===== config.mk =====
export PLATFORM = ihp-sg13g2
export DESIGN_NAME = alu_seq_ctrl
export DESIGN_NICKNAME = d
export VERILOG_FILES = /design/src/rtl/alu_seq_pkg.sv /design/src/rtl/alu_seq_ctrl.sv
export SDC_FILE = /design/constraint.sdc
export NUM_CORES = 1
export LEC_CHECK = 0
export BUFFER_PORTS_ARGS = -buffer_cell sg13g2_buf_2
export CAP_MARGIN = 10
export CORE_AREA = 18 18 157 160
export CTS_BUF_LIST = sg13g2_buf_4
export DETAILED_ROUTE_END_ITERATION = 10
export DIE_AREA = 0 0 175 178
export MAX_ROUTING_LAYER = Metal4
export PLACE_DENSITY = 0.57
export SLEW_MARGIN = 10
export SYNTH_ARGS = -nofsm -noshare
export SYNTH_HDL_FRONTEND = slang
export SYNTH_SLANG_ARGS = --single-unit

===== constraint.sdc =====
create_clock -name clk -period 2.2 [get_ports clk]
set_clock_uncertainty 0.1 [all_clocks]
set_input_delay 0.11 -clock clk [delete_from_list [all_inputs] [get_ports clk]]
set_output_delay 0.11 -clock clk [all_outputs]
set_load 0.01 [all_outputs]

===== src/rtl/alu_seq_pkg.sv =====
// alu_seq_pkg: shared types for the multi-byte ALU sequencer.
// Request opcodes, ALU opcode constants and FSM states.
package alu_seq_pkg;

  typedef enum logic [1:0] {
    OP_ADD = 2'b00,
    OP_SUB = 2'b01,
    OP_XOR = 2'b10,
    OP_EQ  = 2'b11
  } req_op_e;

  localparam logic [3:0] ALU_XOR = 4'b0000;
  localparam logic [3:0] ALU_ADD = 4'b0001;
  localparam logic [3:0] ALU_SUB = 4'b0010;
  localparam logic [3:0] ALU_BEQ = 4'b0111;

  typedef enum logic [1:0] {
    S_IDLE,
    S_EXEC,
    S_RESP
  } state_e;

  function automatic logic [3:0] alu_code(req_op_e op);
    unique case (op)
      OP_ADD:  alu_code = ALU_ADD;
      OP_SUB:  alu_code = ALU_SUB;
      OP_XOR:  alu_code = ALU_XOR;
      default: alu_code = ALU_BEQ;
    endcase
  endfunction

endpackage


===== src/rtl/alu_seq_ctrl.sv =====
// alu_seq_ctrl: drives an 8-bit carry-chained ALU one byte per cycle.
// Optional whole-word zero/parity flags: define ALU_SEQ_FLAGS_EN.
module alu_seq_ctrl
  import alu_seq_pkg::*;
#(
  parameter int NBYTES = 2
) (
  input  logic                clk,
  input  logic                reset,
  input  logic                req_valid,
  output logic                req_ready,
  input  logic [1:0]          req_op,
  input  logic [8*NBYTES-1:0] req_a,
  input  logic [8*NBYTES-1:0] req_b,
  output logic                rsp_valid,
  input  logic                rsp_ready,
  output logic [8*NBYTES-1:0] rsp_data,
  output logic                rsp_eq,
  output logic                rsp_zero,
  output logic                rsp_par,
  output logic [3:0]          alu_op,
  output logic [2:0]          alu_imm,
  output logic [7:0]          alu_a,
  output logic [7:0]          alu_b,
  input  logic [7:0]          alu_rslt,
  input  logic                alu_zero,
  input  logic                alu_par,
  input  logic                alu_brc
);

  localparam int W = 8 * NBYTES;
  localparam logic [1:0] KLAST = 2'(NBYTES - 1);

  state_e       state_q, state_d;
  req_op_e      op_q, op_d;
  logic [W-1:0] a_q, a_d;
  logic [W-1:0] b_q, b_d;
  logic [W-1:0] data_q, data_d;
  logic [1:0]   k_q, k_d;
  logic         eq_q, eq_d;
  logic [3:0]   aop_q, aop_d;
  logic [7:0]   aa_q, aa_d;
  logic [7:0]   ab_q, ab_d;

  // Next-state: latch on accept, chain bytes in EXEC, hold in RESP.
  always_comb begin
    state_d = state_q;
    op_d    = op_q;
    a_d     = a_q;
    b_d     = b_q;
    data_d  = data_q;
    k_d     = k_q;
    eq_d    = eq_q;
    aop_d   = ALU_XOR;
    aa_d    = '0;
    ab_d    = '0;
    unique case (state_q)
      S_IDLE: begin
        if (req_valid) begin
          state_d = S_EXEC;
          op_d    = req_op_e'(req_op);
          a_d     = req_a;
          b_d     = req_b;
          data_d  = '0;
          k_d     = '0;
          eq_d    = (req_op_e'(req_op) == OP_EQ);
          aop_d   = alu_code(req_op_e'(req_op));
          aa_d    = req_a[7:0];
          ab_d    = req_b[7:0];
        end
      end
      S_EXEC: begin
        for (int i = 0; i < NBYTES; i++) begin
          if (k_q == 2'(i) && op_q != OP_EQ)
            data_d[8*i +: 8] = alu_rslt;
        end
        eq_d = eq_q & ~alu_brc;
        k_d  = k_q + 2'd1;
        if (k_q == KLAST) begin
          state_d = S_RESP;
          k_d     = '0;
        end else begin
          aop_d = aop_q;
          for (int i = 0; i < NBYTES; i++) begin
            if (k_d == 2'(i)) begin
              aa_d = a_q[8*i +: 8];
              ab_d = b_q[8*i +: 8];
            end
          end
        end
      end
      S_RESP: begin
        if (rsp_ready) state_d = S_IDLE;
      end
      default: state_d = S_IDLE;
    endcase
  end

  // Sequencer state and registered ALU drive.
  always_ff @(posedge clk) begin
    if (reset) begin
      state_q <= S_IDLE;
      op_q    <= OP_ADD;
      a_q     <= '0;
      b_q     <= '0;
      data_q  <= '0;
      k_q     <= '0;
      eq_q    <= 1'b0;
      aop_q   <= ALU_XOR;
      aa_q    <= '0;
      ab_q    <= '0;
    end else begin
      state_q <= state_d;
      op_q    <= op_d;
      a_q     <= a_d;
      b_q     <= b_d;
      data_q  <= data_d;
      k_q     <= k_d;
      eq_q    <= eq_d;
      aop_q   <= aop_d;
      aa_q    <= aa_d;
      ab_q    <= ab_d;
    end
  end

`ifdef ALU_SEQ_FLAGS_EN
  logic zero_q, zero_d;
  logic par_q, par_d;

  // Whole-word zero/parity built from the per-byte ALU flags.
  always_comb begin
    zero_d = zero_q;
    par_d  = par_q;
    if (state_q == S_IDLE && req_valid) begin
      zero_d = (req_op_e'(req_op) != OP_EQ);
      par_d  = 1'b0;
    end else if (state_q == S_EXEC) begin
      zero_d = zero_q & alu_zero;
      par_d  = par_q ^ alu_par;
    end
  end

  // Flag accumulators.
  always_ff @(posedge clk) begin
    if (reset) begin
      zero_q <= 1'b0;
      par_q  <= 1'b0;
    end else begin
      zero_q <= zero_d;
      par_q  <= par_d;
    end
  end

  assign rsp_zero = zero_q;
  assign rsp_par  = par_q;
`else
  logic unused_flags;
  assign unused_flags = alu_zero ^ alu_par;
  assign rsp_zero = 1'b0;
  assign rsp_par  = 1'b0;
`endif

  assign req_ready = (state_q == S_IDLE);
  assign rsp_valid = (state_q == S_RESP);
  assign rsp_data  = data_q;
  assign rsp_eq    = eq_q;
  assign alu_op    = aop_q;
  assign alu_imm   = 3'b000;
  assign alu_a     = aa_q;
  assign alu_b     = ab_q;

endmodule


==> impl_results.md, run 1 <==
- Sequential share of power: 68.0%
- CTS tree: done
- Port buffer count: 84
- Final Hold Vio Count: 0
- Drt pass-1 iters: 4
- Yosys cell types: 28
- # H-tree levels: 4
- Synth warn: 1
- Largest fanout on the critical path: 8
- Core ar.: 19400 um2
- Worst r2r src: state_q[1]$_SDFFE_PP0P_
- CTS Buffer Depth: 2
- Synth area leader: dfrbpq_1
- Crit path capture: b_q[5]$_SDFFE_PP0P_
- Initial antenna violation count: 0
- Row count: 37
- Syn_area_per_cell: 17.9 um2
- Worst EP required: 2260 ps
- DR vias: 3212
- Reg2reg setup slack: 810 ps
- WL per Instance: 23.6 um
- Synth Register Bits: 74
- Post-route ant nets: 0
- Yosys top cell area share: 55.0%
- Net Switching: 0.000493 W
- Iteration-0 DRC Markers: 185
- Layout Area Growth over Synthesis: 33.1%
- Skew-Pair Late Insertion Delay: 290 ps
- Max_slew headroom: 80.0%
- Die height: 178 um
- Cell Int Power: 0.00234 W
- Synth top cells by count: dfrbpq_1, a21oi_1, nand3_1, o21ai_1, buf_1
- Worst-path clk slew: 40 ps
- Total Wirelength: 14.2 mm
- P_leak: 704 nW
- Ports: 93
- Count leader, synth: dfrbpq_1
- Vias per Instance: 5.34
- First-pass GRT wire length: 21.9 mm
- Pins over their slew limit: 0
- Post-Synthesis Cells: 369
- Share of the yosys chip area belonging to registers: 55.0%
- Tap cells: 0
- Hold Path Class: in -> reg
- CP Capture Type: register
- Gp weighted congestion: 0.628
- Cell area after synthesis: 6590 um2
- Failing checks: fanout limit
- Post-Layout Cell Count: 602
- Status: finished with violations
- Fraction of layout instances using a drive strength above 1: 17.9%
- Cells on Worst Hold Path: 4
- Hpwl dp: 10.8 mm
- R2R Path End: b_q[12]$_SDFFE_PP0P_
- Starting Density: 34.0%
- Clock root cell: buf_4
- R2R cell count: 6
- Total die area: 31200 um2
- CTS sink count: 74
- Fmax: 712 MHz
- ANT cells: 0
- Worst setup SP type: primary input
- Ranking of synthesized cells by area: dfrbpq_1, a21oi_1, nand3_1, o21ai_1, mux2_1
- Tightest Pin Transition: 503 ps
- Maxcap violations: 0
- Drt drc: 0
- CP arrival: 1460 ps
- CP startpoint: req_valid
- Placed instance count: 535
- Combinational power share: 10.8%
- Unrepaired setup endpoints after global routing: no
- Fin crit period: 1400 ps
- Final setup fails: 0
- Crit Path Category: in -> reg
- Period utilization: 63.8%
- Max-fanout violation count: 1
- TNS Setup: 0 ps
- Synth Flop Type: dfrbpq_1
- Clock share of power: 21.2%
- Total Routing Usage GR: 8.66%
- Num CTS Buffers: 17
- Power Density: 323 nW/um2
- Vias in the first global route: 3442
- Switching share of power: 17.4%
- Grt ovf: 0
- Die Wd: 175 um
- Largest net degree at the start of global routing: 17
- Peak supply drop: 0.00273 V
- Setup repair bufs after CTS: 0
- Final net count: 647
critical path, stage by stage:
cell           delay, ps
dlygate4sd3_1        340
buf_2                 90
nor2b_2              190
buf_1                190
buf_1                180
buf_1                160
nand3_1              110
a21oi_1               90
through the flow:
stage	cell area (um2)	hold WS, ps	setup slack (ps)	total power, W	utilization (%)
6_report	8770	59.1	796	0.00284	45.2
5_1_grt	8770	48.1	663	0.00295	45.2
4_1_cts	8770	42.1	788	0.00286	45.2
3_5_place_dp	7770	193	827	0.00221	40.1
3_3_place_gp	7770	193	832	0.00220	40.1
2_1_floorplan	7160	119	1300	0.00213	-
state kept, by name, summed over array words and instances, names as in the netlist:
name and flops:
a_q 16, alu_a 8, alu_b 8, alu_op 3
b_q 16, k_q 2, op_q 2, rsp_data 16
rsp_eq 1, state_q 2
layout by cell type (no fill, tap or decap):
cell           count
nor3_1             1
tielo              6
nor2b_2            2
a21oi_2            1
and2_1             8
dlygate4sd3_1     44
dfrbpq_1          74
or2_1              1
inv_2              1
buf_2             85
nor2_2             2
nand3_1           55
tiehi             74
buf_4             17
a21o_1             1
mux2_1            17
o21ai_1           35
inv_1              9
nand2_1            2
a21oi_1           73
nand2b_1          19
xnor2_1            1
buf_1             47
a22oi_1           18
and3_1             1
nor2_1             3
nand4_1            1
nor2b_1            4
timing repair:
| action | 4_1_cts | 5_1_grt |
|---|---|---|
| hold endpoints to repair | 72 | 0 |
| hold buffers | 44 | 0 |
| gates resized for setup | 0 | 0 |
kinds of logic after synthesis:
group	after synthesis	share of synthesized area, %
compound gates	128	18.2
simple gates	99	13.7
flops	74	55.0
buf+inv	48	7.90
mux	17	4.68
other cells	2	0.220
xor+xnor	1	0.220
metal layers:
metal	wire, um	global-route usage, %
Metal5	0	-
Metal4	173	0
Metal3	5970	9.29
Metal2	8040	16.5
power by group through the flow:
stage / Combinational, W / Clock (W) / Sequential, W
floorplan: 0.000177 / 0 / 0.00195
global placement: 0.000254 / 0 / 0.00195
detailed placement: 0.000257 / 0 / 0.00195
CTS: 0.000306 / 0.000629 / 0.00193
global route: 0.000338 / 0.000676 / 0.00193
finish: 0.000306 / 0.000601 / 0.00193
layout make-up:
type / count / area (um2)
tie cells: 80 / 581
multi-input cells: 245 / 2430
fillers: 1200 / 10600
repair buffers: 176 / 1830
clock inverters: 6 / 32.7
inverters: 4 / 23.6
flip-flops and latches: 74 / 3630
clock buffers: 17 / 247
worst min-delay path by stage:
stage / from / end
6_report: alu_brc / rsp_eq$_SDFFE_PP0P_
3_5_place_dp: a_q[12]$_SDFFE_PP0P_ / alu_a[4]$_SDFF_PP0_
4_1_cts: alu_brc / rsp_eq$_SDFFE_PP0P_
5_1_grt: alu_brc / rsp_eq$_SDFFE_PP0P_
3_3_place_gp: req_a[12] / a_q[12]$_SDFFE_PP0P_
2_1_floorplan: req_a[0] / a_q[0]$_SDFFE_PP0P_
No activity file was read; power rests on OpenSTA's default activity.
==> run 2, diff against run 1 <==
==> constraint.sdc (replaced) <==
create_clock -name clk -period 1.35 [get_ports clk]
set_clock_uncertainty 0.1 [all_clocks]
set_input_delay 0.0675 -clock clk [delete_from_list [all_inputs] [get_ports clk]]
set_output_delay 0.0675 -clock clk [all_outputs]
set_load 0.01 [all_outputs]
==> run 2 against run 1 <==
Effect of this change: the flow still finishes with violations (fanout limit); critical path type is now reg -> out; sequential share of layout area is 0.77 points lower; hold slack improved by 140 ps; combinational power is 70% higher; largest power group unchanged; non-clock buffer count rose by 15; clock-buffer cell count unchanged; first-iteration DRC count shrank 2.2%.
==> impl_results.md, run 2 (same netlist as run 1, synthesis figures left out) <==
- Status: finished with violations
- Failing checks: fanout limit
- Commonest non-fill, non-tap cell in the layout: buf_2
- Layout Area Growth over Synthesis: 35.6%
- TNS Setup: 0 ps
- Largest net degree at the start of global routing: 17
- Final net count: 662
- DR vias: 3278
- Core ar.: 19400 um2
- Total Wirelength: 14.7 mm
- Drt drc: 0
- Initial antenna violation count: 0
- Hold Path Class: reg -> reg
- Crit Path Category: reg -> out
- P_leak: 698 nW
- Post-route ant nets: 0
- WL per Instance: 23.8 um
- Pins over their slew limit: 0
- Reg2reg setup slack: 200 ps
- Skew-Pair Late Insertion Delay: 290 ps
- Worst r2r src: state_q[0]$_SDFFE_PP0P_
- Vias in the first global route: 3559
- Clock root cell: buf_4
- Grt Metal2 use: 16.8%
- Period utilization: 92.0%
- Tap cells: 0
- Power Density: 521 nW/um2
- Num CTS Buffers: 17
- Tightest Pin Transition: 281 ps
- Crit path cell chain: buf_4, buf_4, buf_4, nor2_1, buf_2
- Setup repair bufs after CTS: 0
- Die Wd: 175 um
- First-pass GRT wire length: 22.5 mm
- Iteration-0 DRC Markers: 181
- Grt ovf: 0
- Row count: 37
- Vias per Instance: 5.31
- Final setup fails: 0
- CTS sink count: 74
- Max_slew headroom: 88.8%
- Fin crit period: 1240 ps
- # H-tree levels: 4
- Critical path buffer and inverter count: 4
- CP arrival: 1070 ps
- Busiest layer in global routing: Metal2
- Drt pass-1 iters: 4
- Fillers: 1189
- Hold endpoint: alu_a[5]$_SDFF_PP0_
- Unrepaired setup endpoints after global routing: no
- Worst EP required: 1180 ps
- Total Routing Usage GR: 8.99%
- Cell repeated most along the worst path: buf_4
- Max-fanout violation count: 1
- Critical path's slowest cell: dfrbpq_2
- CTS tree: done
- Metal3 GRT Util: 9.80%
- Port buffer count: 84
- Die height: 178 um
- PnR worst setup slack: 108 ps
- Fraction of layout instances using a drive strength above 1: 19.0%
- Peak supply drop: 0.00616 V
- HP Start: a_q[13]$_SDFFE_PP0P_
- Total die area: 31200 um2
- Largest fanout on the critical path: 8
- Maxcap violations: 0
- Critical path's largest stage delay: 240 ps
- R2R cell count: 5
- Cells on Worst Hold Path: 2
- CP Capture Type: primary output
- Fmax: 805 MHz
- Final Hold Vio Count: 0
- R2R Path End: b_q[10]$_SDFFE_PP0P_
- Crit-path leading delay family: buffers and inverters
- ANT cells: 0
- Worst setup SP type: register
- Hpwl dp: 11.0 mm
- CTS Buffer Depth: 2
- Most frequent cells in the layout: buf_2, tiehi, a21oi_1, dfrbpq_1, nand3_1
- GR Util Metal4: 0.0594%
- Gp weighted congestion: 0.625
- Ports: 93
- Post-placement setup slack: 192 ps
- Worst-path clk slew: 50 ps
- Starting Density: 34.0%
[run 2: changes by cell type in the layout (fill, tap and decap cells not counted), sizes merged]
| cell | previous run | this run |
|---|---|---|
| dlygate4sd3 | 44 | 46 |
| buf | 149 | 162 |
[run 2: area by class of cell]
cell class,instances,area (um2),share of cell area [%]
clock buffers,17,247,2.76
clock inverters,6,32.7,0.365
inverters,4,23.6,0.264
multi-input cells,245,2430,27.2
flip-flops and latches,74,3630,40.6
tie cells,80,581,6.49
repair buffers,191,2000,22.4
[run 2: how the worst max path moves through the flow]
| stage | startpoint | end | cells past startpoint |
|---|---|---|---|
| CTS | state_q[1]$_SDFFE_PP0P_ | req_ready | 5 |
| global route | state_q[1]$_SDFFE_PP0P_ | req_ready | 5 |
| detailed placement | state_q[1]$_SDFFE_PP0P_ | a_q[7]$_SDFFE_PP0P_ | 5 |
| finish | state_q[1]$_SDFFE_PP0P_ | req_ready | 5 |
| floorplan | state_q[0]$_SDFFE_PP0P_ | alu_a[7]$_SDFF_PP0_ | 6 |
| global placement | state_q[1]$_SDFFE_PP0P_ | a_q[15]$_SDFFE_PP0P_ | 5 |
[run 2: timing repair]
item / CTS / global route
hold buffers: 45 / 1
endpoints found under the hold margin: 73 / 1
endpoints found under the setup margin: 1 / 1
gates resized for setup: 2 / 2
[run 2: per-layer routing]
layer	wire [um]	part of all wire (%)
Metal5	0	0
Metal4	223	1.5
Metal3	6170	42
Metal2	8280	56
[run 2: worst min-delay path, stage by stage (launching register included)]
cell and delay, ps:
dfrbpq_1 180, nand3_1 40, a21oi_1 50
[run 2: per-stage QoR]
step / instance area, um2 / instances / total power, W / util [%] / hold WS, ps
after global placement: 7890 / 548 / 0.00361 / 40.7 / 148
after CTS: 8910 / 616 / 0.00469 / 45.9 / 0.749
final: 8940 / 617 / 0.00466 / 46.1 / 203
after floorplan: 7160 / 447 / 0.00347 / - / 76.8
after global routing: 8940 / 617 / 0.00484 / 46.1 / 209
after detailed placement: 7890 / 548 / 0.00361 / 40.7 / 151
[run 2: where the power goes]
group	total (W)	switching, W	internal, W
combinational	0.000521	0.000263	0.000258
clock	0.000994	0.000522	0.000472
sequential	0.00314	0.0000403	0.00310
total	0.00466	0.000825	0.00383
==> run 3, diff against run 2 <==
--- a/config.mk
+++ b/config.mk
@@ -5,14 +5,16 @@
 export SDC_FILE = /design/constraint.sdc
 export NUM_CORES = 1
 export LEC_CHECK = 0
+export ABC_AREA = 1
 export BUFFER_PORTS_ARGS = -buffer_cell sg13g2_buf_2
 export CAP_MARGIN = 10
-export CORE_AREA = 18 18 157 160
+export CORE_AREA = 35 35 171 174
 export CTS_BUF_LIST = sg13g2_buf_4
 export DETAILED_ROUTE_END_ITERATION = 10
-export DIE_AREA = 0 0 175 178
+export DIE_AREA = 0 0 206 209
 export MAX_ROUTING_LAYER = Metal4
-export PLACE_DENSITY = 0.57
+export PLACE_DENSITY = 0.58
+export SETUP_SLACK_MARGIN = 0.05
 export SLEW_MARGIN = 10
 export SYNTH_ARGS = -nofsm -noshare
 export SYNTH_HDL_FRONTEND = slang
==> run 3 against run 2 <==
Effect of this change: the run still ends with fanout limit unresolved; cell count increased by 6.0%; clock power rose by 0.5%; utilization grew 0.91 points; non-clock buffer count shrank 20; total power increased by 6.7%; highest routed layer unchanged.
==> impl_results.md, run 3 <==
- Status: finished with violations
- Failing checks: fanout limit
- Power Density: 572 nW/um2
- Final setup fails: 0
- Final core occ: 47.0%
- Worst setup SP type: register
- Cells on Worst Hold Path: 4
- Drt pass-1 iters: 4
- Skew-Pair Late Insertion Delay: 290 ps
- Num CTS Buffers: 17
- Commonest non-fill, non-tap cell in the layout: nand2_1
- Compound-Gate Fraction of Synth Area: 13.1%
- Peak supply drop: 0.00380 V
- Port buffer count: 84
- CP Capture Type: register
- Die Wd: 206 um
- Fmax: 840 MHz
- Hpwl dp: 11.7 mm
- Largest net degree at the start of global routing: 17
- Gp weighted congestion: 0.674
- CTS sink count: 74
- Metal4 wire length: 172 um
- Total Routing Usage GR: 6.45%
- Reg area: 3630 um2
- Final Hold Vio Count: 0
- CP Depth: 6
- Fin crit period: 1190 ps
- Hold Path Class: in -> reg
- Final net count: 699
- Crit-path leading delay family: buffers and inverters
- Max-fanout violation count: 1
- First-pass GRT wire length: 22.4 mm
- R2R Path End: alu_b[3]$_SDFF_PP0_
- Max_slew headroom: 90.6%
- Ranking of synthesized cells by area: dfrbpq_1, nand2_1, a21oi_1, o21ai_1, inv_1
- Crit Path Category: reg -> reg
- R2R cell count: 6
- Reg2reg setup slack: 160 ps
- Syn_area_per_cell: 15.5 um2
- Total die area: 43100 um2
- Synth Flop Type: dfrbpq_1
- Pins over their slew limit: 0
- Initial antenna violation count: 0
- Total Wirelength: 15.0 mm
- Die height: 209 um
- Starting Density: 34.3%
- Crit path cell chain: inv_1, nor2_2, buf_2, buf_1, nand2_1, a21oi_1
- Cell area after synthesis: 6350 um2
- P_leak: 646 nW
- CP startpoint: state_q[0]$_SDFFE_PP0P_
- Critical path buffer and inverter count: 3
- WL per Instance: 22.9 um
- Critical path's slowest cell: dfrbpq_1
- Metal2 wire length: 8.16 mm
- TNS Setup: 0 ps
- Fillers: 1162
- Drt drc: 0
- CTS Buffer Depth: 2
- Ports: 93
- Crit path capture: alu_b[3]$_SDFF_PP0_
- Vias in the first global route: 3229
- Worst r2r src: state_q[0]$_SDFFE_PP0P_
- Layout Area Growth over Synthesis: 36.8%
- CP arrival: 1240 ps
- Synth warn: 1
- Row count: 36
- Period utilization: 88.2%
- CTS tree: done
- Share of the yosys chip area belonging to registers: 57.1%
- Synth top cells by count: nand2_1, dfrbpq_1, a21oi_1, inv_1, o21ai_1
- Largest fanout on the critical path: 8
- Mux cell area share after synthesis: 0%
- Iteration-0 DRC Markers: 111
- Maxcap violations: 0
- Tightest Pin Transition: 236 ps
- Vias per Instance: 4.71
- WL Metal3: 6.66 mm
- Min Hold Slack: 30.3 ps
- Synth area leader: dfrbpq_1
- ANT cells: 0
- Worst-path clk slew: 50 ps
- Most frequent cells in the layout: nand2_1, buf_2, dfrbpq_1, tiehi, a21oi_1
- Yosys top cell area share: 57.1%
- Post-Synthesis Cells: 410
- Grt ovf: 0
- Tap cells: 0
- Clock root cell: buf_4
- Post-route ant nets: 0
- XOR/XNOR share of the synthesized area: 0%
- Worst EP required: 1400 ps
- Largest family of logic cells by synthesized area: simple AND/OR/NAND/NOR gates
- Fraction of layout instances using a drive strength above 1: 18.2%
- Unrepaired setup endpoints after global routing: no
- Core ar.: 18500 um2
- Yosys cell types: 20
- Count leader, synth: nand2_1
- Critical path's largest stage delay: 220 ps
- Synth Register Bits: 74
- Simple-gate share of the synthesized area: 19.9%
- # H-tree levels: 4
- DR vias: 3079
- Area occupied by multi-input gates: 2100 um2
[run 3: cell families after synthesis]
logic type / count (synthesis)
buffers and inverters: 77
and+or+nand+nor: 165
AOI/OAI and AO/OA: 92
DFF: 74
other: 2
[run 3: report_power, final]
group          internal [W]  total [W]  switching [W]
sequential          0.00321    0.00326      0.0000560
clock              0.000472   0.000999       0.000527
combinational      0.000319   0.000710       0.000392
total               0.00400    0.00497       0.000975
[run 3: layout make-up]
type,instances,area share (%)
timing repair buffer,171,21.0
tie,80,6.68
clock inverter,6,0.376
inverter,49,3.20
clock buffer,17,2.84
sequential,74,41.7
multi-input combinational,257,24.2
[run 3: repair_timing]
item                       4_1_cts  5_1_grt
hold endpoints to repair        72        0
resized for setup                0        1
hold buffers                    45        0
setup endpoints to repair        0       22
setup buffers                    0        4
[run 3: layer usage]
| metal | part of all wire (%) | GRT usage [%] | vias up |
|---|---|---|---|
| Metal3 | 44 | 7.67 | 32 |
| Metal2 | 54 | 11.4 | 1302 |
| Metal5 | 0 | - | - |
| Metal1 | - | - | 1745 |
| Metal4 | 1.1 | 0 | 0 |
[run 3: metrics by stage]
| stage | instance area, um2 | worst slack, ps | power (W) | cells |
|---|---|---|---|---|
| after global placement | 7640 | 166 | 0.00392 | 582 |
| after CTS | 8650 | 131 | 0.00503 | 650 |
| after floorplan | 6910 | 418 | 0.00370 | 488 |
| final | 8690 | 160 | 0.00497 | 654 |
| after detailed placement | 7640 | 145 | 0.00393 | 582 |
| after global routing | 8690 | 55.2 | 0.00521 | 654 |
[run 3: tightest hold or removal path, stage by stage]
cell and delay (ps):
buf_2 90, inv_4 30, nand2_1 130, a21oi_1 60
[run 3: worst min-delay path by stage]
stage / startpoint / end
finish: reset / alu_b[1]$_SDFF_PP0_
global route: reset / alu_b[2]$_SDFF_PP0_
CTS: reset / alu_b[3]$_SDFF_PP0_
detailed placement: req_a[3] / a_q[3]$_SDFFE_PP0P_
global placement: req_a[5] / a_q[5]$_SDFFE_PP0P_
floorplan: req_op[0] / op_q[0]$_SDFFE_PP0P_
